This design was run with modified .lib files in place of the original ASAP7 PDK's. Gate delays, capacitances and power were changed (see the excerpt below), so these are not the results of the original ASAP7. The PDK's .lef, .gds and wire RC files are unchanged.

`config.mk`:
```
export PLATFORM = asap7
export DESIGN_NAME = srl_tap_aligner
export DESIGN_NICKNAME = d
export VERILOG_FILES = /design/src/rtl/srl_tap_aligner.sv
export SDC_FILE = /design/constraint.sdc
export NUM_CORES = 1
export LEC_CHECK = 0
export BC_NLDM_LIB_FILES = /design/modified/asap7sc7p5t_AO_RVT_FF_nldm_211120.lib /design/modified/asap7sc7p5t_INVBUF_RVT_FF_nldm_220122.lib /design/modified/asap7sc7p5t_OA_RVT_FF_nldm_211120.lib /design/modified/asap7sc7p5t_SIMPLE_RVT_FF_nldm_211120.lib /design/modified/asap7sc7p5t_SEQ_RVT_FF_nldm_220123.lib
export BUFFER_PORTS_ARGS = -buffer_cell BUFx2_ASAP7_75t_R
export CAP_MARGIN = 20
export CELL_PAD_IN_SITES_DETAIL_PLACEMENT = 1
export CELL_PAD_IN_SITES_GLOBAL_PLACEMENT = 2
export CORE_UTILIZATION = 34
export CORNER = BC
export DETAILED_ROUTE_END_ITERATION = 7
export PLACE_DENSITY_LB_ADDON = 0.1
export SYNTH_ARGS = -nofsm -noshare
export SYNTH_HDL_FRONTEND = slang
export SYNTH_SLANG_ARGS = --single-unit
```
`constraint.sdc`:
```
# times in ps, capacitances in fF
create_clock -name clk -period 340 [get_ports clk]
set_clock_uncertainty 15 [all_clocks]
set_input_delay 68 -clock clk [delete_from_list [all_inputs] [get_ports clk]]
set_output_delay 68 -clock clk [all_outputs]
set_load 5 [all_outputs]
```
`src/rtl/srl_tap_aligner.sv`:
```
// Tap-search controller for a variable-tap SRL delay line: sweeps sel upward until the
// delayed word tracks the reference stream for LOCK_CNT beats. Optional macro TAP_TRACK_EN.
module srl_tap_aligner #(
    parameter int N          = 32,
    parameter int W          = 8,
    parameter int SETTLE_CYC = 2,
    parameter int LOCK_CNT   = 16,
    parameter int LOSS_CNT   = 4
) (
    input  logic                 clk,
    input  logic                 rst_n,
    input  logic                 start,
    input  logic                 valid_in,
    input  logic [W-1:0]         dly_dout,
    input  logic [W-1:0]         ref_din,
    output logic [$clog2(N)-1:0] sel,
    output logic                 busy,
    output logic                 locked,
    output logic                 fail
);

    localparam int SEL_W = $clog2(N);
    localparam int ST_W  = $clog2(SETTLE_CYC + 1);
    localparam int GD_W  = $clog2(LOCK_CNT + 1);

    localparam logic [SEL_W-1:0] SEL_LAST    = SEL_W'(N - 1);
    localparam logic [ST_W-1:0]  SETTLE_LAST = ST_W'(SETTLE_CYC - 1);
    localparam logic [GD_W-1:0]  GOOD_LAST   = GD_W'(LOCK_CNT - 1);

    typedef enum logic [2:0] {
        ST_IDLE,
        ST_SETTLE,
        ST_CHECK,
        ST_LOCKED,
        ST_FAIL
    } state_t;

    state_t            state, state_nxt;
    logic [SEL_W-1:0]  sel_nxt;
    logic [ST_W-1:0]   settle_cnt, settle_cnt_nxt;
    logic [GD_W-1:0]   good_cnt, good_cnt_nxt;
    logic              match;

    assign match = (dly_dout == ref_din);

`ifdef TAP_TRACK_EN
    localparam int LS_W = $clog2(LOSS_CNT + 1);
    localparam logic [LS_W-1:0] LOSS_LAST = LS_W'(LOSS_CNT - 1);
    logic [LS_W-1:0] loss_cnt, loss_cnt_nxt;
`endif

    always_ff @(posedge clk or negedge rst_n) begin
        if (!rst_n) begin
            state      <= ST_IDLE;
            sel        <= '0;
            settle_cnt <= '0;
            good_cnt   <= '0;
`ifdef TAP_TRACK_EN
            loss_cnt   <= '0;
`endif
        end else begin
            state      <= state_nxt;
            sel        <= sel_nxt;
            settle_cnt <= settle_cnt_nxt;
            good_cnt   <= good_cnt_nxt;
`ifdef TAP_TRACK_EN
            loss_cnt   <= loss_cnt_nxt;
`endif
        end
    end

    always_comb begin
        state_nxt      = state;
        sel_nxt        = sel;
        settle_cnt_nxt = settle_cnt;
        good_cnt_nxt   = good_cnt;
`ifdef TAP_TRACK_EN
        loss_cnt_nxt   = loss_cnt;
`endif
        case (state)
            ST_SETTLE: begin
                // Settle beats let the SRL output reflect the newly selected tap.
                if (valid_in) begin
                    if (settle_cnt == SETTLE_LAST) begin
                        settle_cnt_nxt = '0;
                        state_nxt      = ST_CHECK;
                    end else begin
                        settle_cnt_nxt = settle_cnt + ST_W'(1);
                    end
                end
            end
            ST_CHECK: begin
                if (valid_in && match) begin
                    if (good_cnt == GOOD_LAST) begin
                        good_cnt_nxt = '0;
                        state_nxt    = ST_LOCKED;
                    end else begin
                        good_cnt_nxt = good_cnt + GD_W'(1);
                    end
                end else if (valid_in) begin
                    good_cnt_nxt = '0;
                    if (sel == SEL_LAST) begin
                        state_nxt = ST_FAIL;
                    end else begin
                        sel_nxt   = sel + SEL_W'(1);
                        state_nxt = ST_SETTLE;
                    end
                end
            end
            default: begin
                if (start) begin
                    state_nxt      = ST_SETTLE;
                    sel_nxt        = '0;
                    settle_cnt_nxt = '0;
                    good_cnt_nxt   = '0;
`ifdef TAP_TRACK_EN
                    loss_cnt_nxt   = '0;
                end else if (state == ST_LOCKED && valid_in) begin
                    // A run of valid mismatches means the line drifted; rescan from tap 0.
                    if (match) begin
                        loss_cnt_nxt = '0;
                    end else if (loss_cnt == LOSS_LAST) begin
                        loss_cnt_nxt   = '0;
                        state_nxt      = ST_SETTLE;
                        sel_nxt        = '0;
                        settle_cnt_nxt = '0;
                        good_cnt_nxt   = '0;
                    end else begin
                        loss_cnt_nxt = loss_cnt + LS_W'(1);
                    end
`endif
                end
            end
        endcase
    end

    assign busy   = (state == ST_SETTLE) || (state == ST_CHECK);
    assign locked = (state == ST_LOCKED);
    assign fail   = (state == ST_FAIL);

endmodule

```
`asap7_excerpts/config.mk`:
```
# Excerpt of asap7/config.mk
# The design's config.mk overrides what is set with ?=.
export DONT_USE_CELLS          = *x1p*_ASAP7* *xp*_ASAP7*
export DONT_USE_CELLS          += SDF* ICG*
export IO_PLACER_H             ?= M4
export IO_PLACER_V             ?= M5
export MIN_ROUTING_LAYER       ?= M2
export MIN_CLK_ROUTING_LAYER   ?= M4
export MAX_ROUTING_LAYER       ?= M7
```
`asap7_excerpts/tech.lef`:
```
# Excerpt of asap7/lef/asap7_tech_1x_201209.lef
LAYER M2
  TYPE ROUTING ;
  DIRECTION HORIZONTAL ;
  WIDTH 0.018 ;
  PITCH 0.045 0.036 ;
END M2
LAYER M3
  TYPE ROUTING ;
  DIRECTION VERTICAL ;
  PITCH 0.036 ;
  WIDTH 0.018 ;
END M3
LAYER M4
  TYPE ROUTING ;
  DIRECTION HORIZONTAL ;
  PITCH 0.048 ;
  WIDTH 0.024 ;
END M4
LAYER M5
  TYPE ROUTING ;
  DIRECTION VERTICAL ;
  PITCH 0.048 ;
  WIDTH 0.024 ;
END M5
LAYER M6
  TYPE ROUTING ;
  DIRECTION HORIZONTAL ;
  PITCH 0.064 ;
  WIDTH 0.032 ;
END M6
LAYER M7
  TYPE ROUTING ;
  DIRECTION VERTICAL ;
  PITCH 0.064 ;
  WIDTH 0.032 ;
  TYPE ROUTING ;
  DIRECTION VERTICAL ;
END M7
# Excerpt of asap7/lef/asap7sc7p5t_28_R_1x_220121a.lef
SITE asap7sc7p5t
  CLASS CORE ;
  SIZE 0.054 BY 0.270 ;
END asap7sc7p5t
```
`asap7_excerpts/setRC.tcl`:
```
# Excerpt of asap7/setRC.tcl
# kohm/um and fF/um, for estimates until the routed wires are extracted.
set_layer_rc -layer M2 -resistance 4.62311E-02 -capacitance 1.84542E-01
set_layer_rc -layer M3 -resistance 3.63251E-02 -capacitance 1.53955E-01
set_layer_rc -layer M4 -resistance 2.03083E-02 -capacitance 1.89434E-01
set_layer_rc -layer M5 -resistance 1.93005E-02 -capacitance 1.71593E-01
set_layer_rc -layer M6 -resistance 1.18619E-02 -capacitance 1.76146E-01
set_layer_rc -layer M7 -resistance 1.25311E-02 -capacitance 1.47030E-01
set_wire_rc -signal -resistance 3.23151E-02 -capacitance 1.73323E-01
set_wire_rc -clock -resistance 5.13971E-02 -capacitance 1.44549E-01
```
`asap7_excerpts/modified/cells.lib`:
```
/* Modified .lib (not the original ASAP7 values) */
/* Excerpt of the modified library that the flow read. Cells: for some kinds of gate, the type with
   the most total area after synthesis. It also covers part of the worst setup path after layout.
   Some of that path's arcs have their delay table, with only the index points near the path's slews
   and loads. Where several tables fit an arc's edges, the slowest sets its delay; tables that set
   no delay on this path are left out. Further tables are examples, with their first few index
   points only. All files have the units and conditions of the first. Everything else is left out.
   */
/* /design/modified/asap7sc7p5t_AO_RVT_FF_nldm_211120.lib (modified) */
library (asap7sc7p5t_AO_RVT_FF_nldm_211120) {
  delay_model : table_lookup;
  capacitive_load_unit (1,ff);
  leakage_power_unit : "1pW";
  time_unit : "1ps";
  voltage_unit : "1V";
  nom_voltage : 0.77;
  lu_table_template (delay_template_7x7_x1) {
    variable_1 : input_net_transition;
    variable_2 : total_output_net_capacitance;
  }
  power_lut_template (power_template_7x7_x1) {
    variable_1 : input_transition_time;
    variable_2 : total_output_net_capacitance;
  }
  cell (AO21x1_ASAP7_75t_R) {
    area : 0.08748;
    leakage_power () {
      value : 53.3098;
    }
    pin (Y) {
      direction : output;
      function : "(A1 * A2) + (B)";
      timing () {
        related_pin : "A1";
        timing_sense : positive_unate;
        timing_type : combinational;
        cell_rise (delay_template_7x7_x1) {
          index_1 ("5, 10, 20");
          index_2 ("0.72, 1.44");
          values ( \
            "11.9363, 14.1383", \
            "12.7862, 14.9918", \
            "14.1934, 16.4394" \
          );
        }
      }
      internal_power () {
        related_pin : "B";
        when : "(!A1 * !A2)";
        rise_power (power_template_7x7_x1) {
          index_1 ("5, 10, 20");
          index_2 ("0.72, 1.44, 2.88");
          values ( \
            "0.0710009, 0.0743411, 0.0772378", \
            "0.0675917, 0.0703403, 0.0733385", \
            "0.0655956, 0.0680871, 0.0712534" \
          );
        }
      }
    }
    pin (A1) {
      direction : input;
      capacitance : 0.551807;
      rise_capacitance : 0.551807;
      fall_capacitance : 0.544321;
    }
    pin (A2) {
      direction : input;
      capacitance : 0.564414;
      rise_capacitance : 0.564414;
      fall_capacitance : 0.564261;
    }
    pin (B) {
      direction : input;
      capacitance : 0.564672;
      rise_capacitance : 0.557868;
      fall_capacitance : 0.564672;
    }
  }
}
/* /design/modified/asap7sc7p5t_INVBUF_RVT_FF_nldm_220122.lib (modified) */
library (asap7sc7p5t_INVBUF_RVT_FF_nldm_211120) {
  lu_table_template (delay_template_7x7_x1) {
    variable_1 : input_net_transition;
    variable_2 : total_output_net_capacitance;
  }
  cell (BUFx3_ASAP7_75t_R) {
    area : 0.08748;
    leakage_power () {
      value : 100.458;
    }
    pin (Y) {
      direction : output;
      function : "A";
      timing () {
        related_pin : "A";
        timing_sense : positive_unate;
        timing_type : combinational;
        cell_rise (delay_template_7x7_x1) {
          index_1 ("5, 10, 20");
          index_2 ("1.44, 2.88");
          values ( \
            "9.27928, 10.6166", \
            "10.5022, 11.8221", \
            "12.6604, 13.996" \
          );
        }
      }
    }
    pin (A) {
      direction : input;
      capacitance : 0.603356;
      rise_capacitance : 0.603228;
      fall_capacitance : 0.603356;
    }
  }
  cell (INVx1_ASAP7_75t_R) {
    area : 0.04374;
    leakage_power () {
      value : 18.9174;
    }
    pin (Y) {
      direction : output;
      function : "!A";
      timing () {
        related_pin : "A";
        timing_sense : negative_unate;
        timing_type : combinational;
        cell_fall (delay_template_7x7_x1) {
          index_1 ("10, 20, 40");
          index_2 ("2.88, 5.76");
          values ( \
            "15.008, 23.7265", \
            "18.9537, 28.0489", \
            "24.6765, 35.9699" \
          );
        }
      }
    }
    pin (A) {
      direction : input;
      capacitance : 0.704227;
      rise_capacitance : 0.704188;
      fall_capacitance : 0.704227;
    }
  }
}
/* /design/modified/asap7sc7p5t_OA_RVT_FF_nldm_211120.lib (modified) */
library (asap7sc7p5t_OA_RVT_FF_nldm_211120) {
  lu_table_template (delay_template_7x7_x1) {
    variable_1 : input_net_transition;
    variable_2 : total_output_net_capacitance;
  }
  cell (OAI21x1_ASAP7_75t_R) {
    area : 0.11664;
    pin (Y) {
      direction : output;
      function : "(!A1 * !A2) + (!B)";
      timing () {
        related_pin : "B";
        timing_sense : negative_unate;
        timing_type : combinational;
        when : "(!A1 * A2)";
        cell_rise (delay_template_7x7_x1) {
          index_1 ("5, 10, 20");
          index_2 ("0.72, 1.44, 2.88");
          values ( \
            "3.838, 4.71253, 6.43708", \
            "4.90481, 6.01587, 7.85567", \
            "6.38283, 7.89407, 10.2978" \
          );
        }
      }
    }
    pin (A1) {
      direction : input;
      capacitance : 1.00376;
      rise_capacitance : 1.00376;
      fall_capacitance : 0.992185;
    }
    pin (A2) {
      direction : input;
      capacitance : 0.873925;
      rise_capacitance : 0.872864;
      fall_capacitance : 0.873925;
    }
    pin (B) {
      direction : input;
      capacitance : 1.1169;
      rise_capacitance : 1.1164;
      fall_capacitance : 1.1169;
    }
  }
  cell (OAI22x1_ASAP7_75t_R) {
    area : 0.1458;
    leakage_power () {
      value : 126.082;
    }
    pin (Y) {
      direction : output;
      function : "(!A1 * !A2) + (!B1 * !B2)";
    }
    pin (A1) {
      direction : input;
      capacitance : 0.970088;
      rise_capacitance : 0.956845;
      fall_capacitance : 0.970088;
    }
    pin (A2) {
      direction : input;
      capacitance : 1.0815;
      rise_capacitance : 1.0815;
      fall_capacitance : 1.08073;
    }
    pin (B1) {
      direction : input;
      capacitance : 0.894556;
      rise_capacitance : 0.893438;
      fall_capacitance : 0.894556;
    }
    pin (B2) {
      direction : input;
      capacitance : 1.0119;
      rise_capacitance : 1.0119;
      fall_capacitance : 0.998576;
    }
  }
}
/* /design/modified/asap7sc7p5t_SIMPLE_RVT_FF_nldm_211120.lib (modified) */
library (asap7sc7p5t_SIMPLE_RVT_FF_nldm_250407) {
  lu_table_template (delay_template_7x7) {
    variable_1 : input_net_transition;
    variable_2 : total_output_net_capacitance;
  }
  power_lut_template (power_template_7x7) {
    variable_1 : input_transition_time;
    variable_2 : total_output_net_capacitance;
  }
  cell (AND3x1_ASAP7_75t_R) {
    area : 0.08748;
    cell_leakage_power : 67.0616;
    leakage_power () {
      value : 67.0616;
    }
    pin (Y) {
      direction : output;
      function : "(A * B * C)";
      timing () {
        related_pin : "A";
        timing_sense : positive_unate;
        timing_type : combinational;
        cell_rise (delay_template_7x7) {
          index_1 ("5, 10");
          index_2 ("0.72, 1.44, 2.88");
          values ( \
            "14.431, 16.7764, 20.7813", \
            "15.5814, 17.9138, 21.9125" \
          );
        }
      }
    }
    pin (A) {
      direction : input;
      capacitance : 0.58799;
      rise_capacitance : 0.58718;
      fall_capacitance : 0.58799;
    }
    pin (B) {
      direction : input;
      capacitance : 0.551202;
      rise_capacitance : 0.551202;
      fall_capacitance : 0.541148;
    }
    pin (C) {
      direction : input;
      capacitance : 0.580875;
      rise_capacitance : 0.580875;
      fall_capacitance : 0.57013;
    }
  }
  cell (NAND2x1_ASAP7_75t_R) {
    area : 0.08748;
    cell_leakage_power : 75.2135;
    leakage_power () {
      value : 75.2135;
    }
    pin (Y) {
      direction : output;
      function : "(!A) + (!B)";
      timing () {
        related_pin : "A";
        timing_sense : negative_unate;
        timing_type : combinational;
        cell_rise (delay_template_7x7) {
          index_1 ("5, 10");
          index_2 ("0.72, 1.44, 2.88");
          values ( \
            "11.3998, 14.3431, 20.0645", \
            "13.8092, 16.7701, 22.5304" \
          );
        }
      }
    }
    pin (A) {
      direction : input;
      capacitance : 1.02503;
      rise_capacitance : 1.02503;
      fall_capacitance : 0.993044;
    }
    pin (B) {
      direction : input;
      capacitance : 1.02652;
      rise_capacitance : 1.02499;
      fall_capacitance : 1.02652;
    }
  }
  cell (NOR2x1_ASAP7_75t_R) {
    area : 0.08748;
    cell_leakage_power : 27.5237;
    leakage_power () {
      value : 27.5237;
    }
    pin (Y) {
      direction : output;
      function : "(!A * !B)";
      timing () {
        related_pin : "A";
        timing_sense : negative_unate;
        timing_type : combinational;
        cell_rise (delay_template_7x7) {
          index_1 ("5, 10");
          index_2 ("0.72, 1.44");
          values ( \
            "6.24663, 7.9858", \
            "7.36866, 9.16334" \
          );
        }
      }
    }
    pin (A) {
      direction : input;
      capacitance : 0.838869;
      rise_capacitance : 0.810618;
      fall_capacitance : 0.838869;
    }
    pin (B) {
      direction : input;
      capacitance : 0.850226;
      rise_capacitance : 0.850226;
      fall_capacitance : 0.848717;
    }
  }
  cell (OR3x1_ASAP7_75t_R) {
    area : 0.08748;
    cell_leakage_power : 43.684;
    leakage_power () {
      value : 43.684;
    }
    pin (Y) {
      direction : output;
      function : "(A) + (B) + (C)";
      internal_power () {
        related_pin : "C";
        rise_power (power_template_7x7) {
          index_1 ("5, 10");
          index_2 ("0.72, 1.44, 2.88");
          values ( \
            "0.193129, 0.199449, 0.204636", \
            "0.188321, 0.193347, 0.199299" \
          );
        }
      }
    }
    pin (A) {
      direction : input;
      capacitance : 0.607936;
      rise_capacitance : 0.607936;
      fall_capacitance : 0.606794;
    }
    pin (B) {
      direction : input;
      capacitance : 0.570264;
      rise_capacitance : 0.559358;
      fall_capacitance : 0.570264;
    }
    pin (C) {
      direction : input;
      capacitance : 0.601029;
      rise_capacitance : 0.588842;
      fall_capacitance : 0.601029;
    }
  }
  cell (OR4x1_ASAP7_75t_R) {
    area : 0.10206;
    pin (Y) {
      direction : output;
      function : "(A) + (B) + (C) + (D)";
      timing () {
        related_pin : "D";
        timing_sense : positive_unate;
        timing_type : combinational;
        cell_fall (delay_template_7x7) {
          index_1 ("20, 40, 80");
          index_2 ("0.72, 1.44, 2.88");
          values ( \
            "38.89, 42.9269, 49.5095", \
            "42.2173, 46.3399, 53.0173", \
            "46.986, 51.218, 58.0622" \
          );
        }
      }
    }
    pin (A) {
      direction : input;
      capacitance : 0.610945;
      rise_capacitance : 0.610945;
      fall_capacitance : 0.609503;
    }
    pin (B) {
      direction : input;
      capacitance : 0.57069;
      rise_capacitance : 0.559994;
      fall_capacitance : 0.57069;
    }
    pin (C) {
      direction : input;
      capacitance : 0.569471;
      rise_capacitance : 0.557689;
      fall_capacitance : 0.569471;
    }
    pin (D) {
      direction : input;
      capacitance : 0.586312;
      rise_capacitance : 0.573503;
      fall_capacitance : 0.586312;
    }
  }
  cell (TIEHIx1_ASAP7_75t_R) {
    area : 0.04374;
    cell_leakage_power : 0.44972;
    leakage_power () {
      value : 0.44972;
    }
    pin (H) {
      direction : output;
      function : "1";
    }
  }
  cell (XOR2x2_ASAP7_75t_R) {
    area : 0.16038;
    cell_leakage_power : 80.4372;
    leakage_power () {
      value : 80.4372;
    }
    pin (Y) {
      direction : output;
      function : "(A * !B) + (!A * B)";
      timing () {
        related_pin : "A";
        timing_sense : non_unate;
        timing_type : combinational;
        cell_rise (delay_template_7x7) {
          index_1 ("5, 10");
          index_2 ("1.44, 2.88, 5.76");
          values ( \
            "30.9816, 34.449, 40.3515", \
            "32.9496, 36.4225, 42.3238" \
          );
        }
      }
    }
    pin (A) {
      direction : input;
      capacitance : 1.13524;
      rise_capacitance : 1.04734;
      fall_capacitance : 1.13524;
    }
    pin (B) {
      direction : input;
      capacitance : 1.23318;
      rise_capacitance : 1.23318;
      fall_capacitance : 1.22573;
    }
  }
}
/* /design/modified/asap7sc7p5t_SEQ_RVT_FF_nldm_220123.lib (modified) */
library (asap7sc7p5t_SEQ_RVT_FF_nldm_220123) {
  lu_table_template (delay_template_7x7) {
    variable_1 : input_net_transition;
    variable_2 : total_output_net_capacitance;
  }
  power_lut_template (passive_power_template_7x1) {
    variable_1 : input_transition_time;
  }
  cell (DFFASRHQNx1_ASAP7_75t_R) {
    area : 0.37908;
    leakage_power () {
      value : 179.231;
    }
    pin (QN) {
      direction : output;
      function : "IQN";
      timing () {
        related_pin : "CLK";
        timing_sense : non_unate;
        timing_type : rising_edge;
        cell_rise (delay_template_7x7) {
          index_1 ("10, 20");
          index_2 ("0.72, 1.44, 2.88, 5.76");
          values ( \
            "48.4583, 52.9213, 60.2701, 72.4618", \
            "51.8702, 56.3336, 63.6818, 75.8773" \
          );
        }
      }
    }
    pin (CLK) {
      direction : input;
      capacitance : 0.508184;
      rise_capacitance : 0.508184;
      fall_capacitance : 0.507988;
      internal_power () {
        when : "(!D * !RESETN * !SETN * !QN)";
        rise_power (passive_power_template_7x1) {
          index_1 ("5, 10");
          values ( \
            "0.244185, 0.240652" \
          );
        }
      }
    }
    pin (D) {
      direction : input;
      capacitance : 0.629663;
      rise_capacitance : 0.629663;
      fall_capacitance : 0.626716;
    }
    pin (RESETN) {
      direction : input;
      capacitance : 0.810938;
      rise_capacitance : 0.810938;
      fall_capacitance : 0.808306;
    }
    pin (SETN) {
      direction : input;
      capacitance : 1.1761;
      rise_capacitance : 1.17373;
      fall_capacitance : 1.1761;
    }
    ff (IQN,IQNN) {
      clear : "!SETN";
      clocked_on : "CLK";
      next_state : "!D";
      preset : "!RESETN";
    }
  }
}
```
(results with the modified .lib)
# --- After elaboration in Yosys (flattened, before gate mapping) ---
# Index checks and enable logic that the tools add are counted.
totals:
  ff_bits: 15
  wordCells: 54
classes:
  addsub: 3
  n_eq_ne: 15
  n_mux: 21
  bitwise_logic: 2
  n_reduce_logical: 9
ops:
  columns: ["operator", "count"]
  rows:
  - ["$mux W5", 7]
  - ["$mux W3", 7]
  - ["$pmux W5 S2", 2]
  - ["$add A5 B1 Y5 const B", 2]
  - ["$ne A2 B2 Y1 const B", 5]
  - ["$reduce_and A5 Y1", 2]
  - ["$eq A8 B8 Y1", 1]
  - ["$eq A3 B2 Y1 const B", 2]
  - ["$mux W2", 3]
  - ["$ne A3 B3 Y1 const B", 2]
  - ["$pmux W3 S2", 1]
  - ["$reduce_and A3 Y1", 2]
  - ["$eq A5 B4 Y1 const B", 1]
  - ["$eq A5 B5 Y1 const B", 1]
  - ["$pmux W2 S2", 1]
  - ["$reduce_bool A2 Y1", 2]
  - ["$eq A3 B1 Y1 const B", 1]
  - ["$eq A3 B3 Y1 const B", 1]
  - ["$reduce_bool A3 Y1", 1]
  - ["$add A2 B1 Y2 const B", 1]
  - ["$eq A2 B1 Y1 const B", 1]
  - ["$not A1 Y1", 2]
  - ["$logic_and A1 B1 Y1", 1]
  - ["$logic_or A1 B1 Y1", 1]

# --- Depth between registers and ports, before layout ---
logic_depth:
  word_depth: 5
  depth_mapped: 7

# --- Worst setup path after synthesis ---
# No wires, ideal clock.
synth_path:
  kind: "input port to flip-flop"
  from: "input dly_dout[0]"
  to: "register good_cnt[2]"
  t_arrival_ps: 243.7
  slack_ps: 62.2
  path_stages: 6
  n_path_buf: 0
  cell_sequence: "XOR2x2 -> OR3x1 -> OR3x2 -> OR3x2 -> OR4x1 -> OAI21x1"
synth_via:
  elab_chain_cells: 4
synth_rtl:
  columns: ["item", "line_no", "rtl"]
  rows:
  - ["start: declaration", "14", "input logic [W-1:0] dly_dout,"]
  - ["$eq A8 B8 Y1 (*)", "44", "assign match = (dly_dout == ref_din);"]
  - ["$logic_and A1 B1 Y1 (*)", "93", "if (valid_in && match) begin"]
  - ["$ne A3 B3 Y1 (no source line) / $mux W5 (equally long branches)", null, null]
  - ["$reduce_and A3 Y1 (no source line) / $pmux W5 S2 (equally long branches)", null, null]
  - ["end signal: assignment", "65", "good_cnt <= good_cnt_nxt;"]
  - ["end: declaration", "41", "logic [GD_W-1:0] good_cnt, good_cnt_nxt;"]
# Mark *: on every way between the ends. The rest lies on a longest branch, timed or not.
# A chain may end at the register's enable or synchronous reset.

# --- Worst setup path in the final report ---
layout_path:
  from: "register state[0]"
  to: "register good_cnt[2]"
layout_via:
  elab_chain_cells: 3
layout_rtl:
  columns: ["item", "line_no", "rtl"]
  rows:
  - ["start: declaration", "38", "state_t state, state_nxt;"]
  - ["start signal: assignment", "62", "state <= state_nxt;"]
  - ["$eq A3 B2 Y1 / $eq A3 B1 Y1 (equally long branches)", "80", "case (state)"]
  - ["$ne A3 B3 Y1 (no source line) (tied with other cells)", null, null]
  - ["$reduce_and A3 Y1 (no source line)", null, null]
# Parallel ways exist; a longest one is shown, timed or not.

# --- The excerpt's cells in the synthesized netlist ---
synth_cell_usage:
  columns: ["cell", "count", "area_um2"]
  rows:
  - ["DFFASRHQNx1", 15, 5.686]
  - ["AO21x1", 10, 0.875]
  - ["OR3x1", 10, 0.875]
  - ["OAI22x1", 5, 0.729]
  - ["AND3x1", 8, 0.700]
  - ["INVx1", 16, 0.700]
  - ["XOR2x2", 3, 0.481]
  - ["OAI21x1", 4, 0.467]
  - ["NOR2x1", 4, 0.350]
  - ["NAND2x1", 3, 0.262]
  - ["OR4x1", 2, 0.204]
  - ["BUFx3", 1, 0.087]
  - ["TIEHIx1", 1, 0.044]
  - ["other types (15)", 33, 3.645]
  - ["all cells", 115, 15.105]

# --- Worst setup path after layout, arc by arc ---
# With extracted wires. A load is pins plus wire; the timer also models wire resistance, so a delay can differ from the table's value at that load.
layout_path_start:
  kind: "flip-flop to flip-flop"
  launch_clk_at_ps: 24.5
layout_arcs:
  columns: ["cell", "arc", "edges", "input_wire_delay_ps", "input_transition_ps", "output_load_fF", "arc_delay_ps", "out_arrival_ps"]
  rows:
  - ["DFFASRHQNx1", "CLK->QN", "rise->rise", 0.0, 15.8, 2.77, 61.6, 86.1]
  - ["INVx1", "A->Y", "rise->fall", 0.1, 33.9, 3.59, 25.4, 111.6]
  - ["OR3x1", "A->Y", "fall->fall", 0.3, 33.8, 6.91, 58.4, 170.2]
  - ["OR3x2", "A->Y", "fall->fall", 1.7, 57.6, 6.65, 62.5, 234.4]
  - ["OR4x1", "D->Y", "fall->fall", 0.5, 34.7, 1.15, 43.7, 278.6]
  - ["OAI21x1", "B->Y", "fall->rise", 0.0, 18.0, 0.87, 6.4, 285.0]
layout_capture:
  t_arrival_ps: 285.1
  required_time_ps: 333.9
  slack_ps: 48.8

(results with the modified .lib)
==> impl_results.md <==
- Clock sink count: 15
- Area of the multi-input gates: 8.515 um^2
- TNS Setup: 0 ps
- Num rows: 24
- RSZ-0062 raised after global routing: no
- Pre-CTS setup slack: 35.91 ps
- Post-CTS Resized: 0
- Register area share after synthesis: 37.64%
- Crit path required time: 334 ps
- Vias per std cell: 5.725
- Top cell type's share of synthesized area: 37.64%
- # hold bufs at CTS: 0
- Synth area leader: DFFASRHQNx1
- Critical Path AT: 285 ps
- Die Height: 8.665 um
- Primary FF master, synth: DFFASRHQNx1
- Most frequent cells in the layout: 30 x BUFx2, 16 x INVx1, 15 x DFFASRHQNx1, 15 x TIEHIx1
- Post-synthesis cell area: 15.11 um^2
- Total grt overflow: 0
- Max-slew headroom: 76.39%
- Final #Nets: 180
- Die area: 75.08 um^2
- Via count: 1,185
- Vias in the first global route: 1,265
- Worst-path clk slew: 17 ps
- Endpoints failing hold: 0
- RR Startpoint: state[0]
- PwrDens: 12,290 nW/um^2
- Fmax: 3.434 GHz
- Hold_ws: 20.06 ps
- Core area: 42.69 um^2
- CP endpoint kind: flop
- Post-Synthesis Cells: 115
- Final setup fails: 0
- Post-route ant nets: 0
- #FFs+latches synth: 15
- Final Max Tran Viols: 0
- Clock tree from TritonCTS: done
- 1st-iter DRT viols: 17
- Area added between synthesis and finish: 27.99%
- Crit Path Max Fanout: 9
- GRT Resource Usage Total: 5.697%
- Final WS setup: 48.78 ps
- First drt pass iteration count: 4
- I/O Buffers: 27
- Fraction of registers with async set/reset: 100.0%
- Residual DRC: 0
- Crit path launch: state[0]
- Yosys warning total: 1
- Final HPWL DP: 268.6 um
- Crit path kind: flop to flop
- Tcrit/Tclk final: 85.65%
- Run status: finished clean
- Root Buffer: BUFx2
- Initial Utilization: 35.38%
- Final WL: 328 um
- Synth Area per Inst: 0.1313 um^2
- Largest net degree at the start of global routing: 16
- Diodes inserted: 0
- Share of cells above drive strength 1: 34.59%
- Num CTS Buffers: 3
- Final Critical Period: 291.2 ps
- Fillers: 312
- Max rail drop VDD: 0.001841 V
- Post-CTS Setup Bufs: 0
- Lkg Pwr: 7.679 nW
- Avg WL per Cell: 1.585 um
- Worst skew pair latency: 25 ps
- H-Tree Depth: 1
- Cell variety after synth: 28
- Most common cell after layout, fill and taps aside: BUFx2
- Critical Path Source Type: flop
- Largest cells by area after synthesis: DFFASRHQNx1 38%, AO21x1 5.8%, OR3x1 5.8%
- Routability cong.: 0.4911
- Reg area: 5.686 um^2
- Ports: 28
- Worst Tran Pin Value: 75.56 ps
- Hold Crit Class: input port to async pin
- Total of max-cap violations: 0
- Global-route wire length before repair: 555 um
- DIE WIDTH: 8.665 um
- Clk buf depth: 2
==> final timing paths <==
| kind | endpoint | slack, ps | cells past startpoint |
|---|---|---|---|
| max | good_cnt[2] | 49 | 5 |
| min | sel[1] | 20 | 1 |
| max reg2reg | good_cnt[2] | 49 | 5 |
| min reg2reg | good_cnt[4] | 32 | 1 |
| max in group asynchronous | settle_cnt[1] | 278 | 1 |
| min in group clk | good_cnt[4] | 32 | 1 |
==> state kept, by name, summed over array words and instances (netlist names) <==
register	cells
good_cnt	5
sel	5
state	3
settle_cnt	2
==> report_power, final <==
part           switching [mW]  internal, mW
clock network          0.0218        0.0131
logic                  0.0928        0.0576
registers              0.0103        0.0420
total                   0.125         0.113
==> routing by layer <==
metal  part of all wire (%)  track usage (%)  vias to the layer above  wire (um)
M2                       38            11.08                      648        126
M4                      7.9            2.809                       16         26
M5                      4.9            2.206                        0         16
M7                        0                0                        -          0
M3                       48            11.63                       50        157
M6                        0                0                        0          0
M1                        -                -                      471          -
==> area by class of cell <==
cell class / instances / share of cell area (%)
Clock buffer: 4 / 1.659
Inverter: 16 / 3.620
Multi-Input combinational cell: 81 / 44.04
Sequential cell: 15 / 29.41
Tap cell: 48 / 7.240
Tie cell: 15 / 3.394
Timing Repair Buffer: 28 / 10.63
==> cell usage after synthesis, types with 3 or more instances <==
| master | count |
|---|---|
| INVx1 | 16 |
| DFFASRHQNx1 | 15 |
| AO21x1 | 10 |
| OR3x1 | 10 |
| AND3x1 | 8 |
| AND2x2 | 7 |
| OAI22x1 | 5 |
| AOI21x1 | 4 |
| NOR2x1 | 4 |
| OA21x2 | 4 |
| OAI21x1 | 4 |
| NAND2x1 | 3 |
| OR2x2 | 3 |
| XOR2x2 | 3 |
==> logic make-up (layout without fill, tap and decap cells) <==
group / count (synthesis) / in the layout / share of synthesized area, %
compound gates: 33 / 33 / 24.52
other cells: 1 / 15 / 0.2896
flops: 15 / 15 / 37.64
buf+inv: 18 / 48 / 5.695
xor+xnor: 5 / 5 / 5.502
simple gates: 43 / 43 / 26.35
==> per-stage QoR <==
stage	power [mW]	util [%]	instances	instance area (um^2)
6_report	0.2376	45.29	207	19.33
3_5_place_dp	0.2047	44.54	203	19.01
5_1_grt	0.2498	45.29	207	19.33
3_3_place_gp	0.2032	44.54	203	19.01
2_1_floorplan	0.1774	-	129	15.72
4_1_cts	0.2401	45.29	207	19.33
==> worst max-delay path, stage by stage (launching register included) <==
cell	delay (ps)
DFFASRHQNx1	62
INVx1	25
OR3x1	58
OR3x2	63
OR4x1	44
OAI21x1	6
Note: power is estimated with default switching activity, not from simulation.
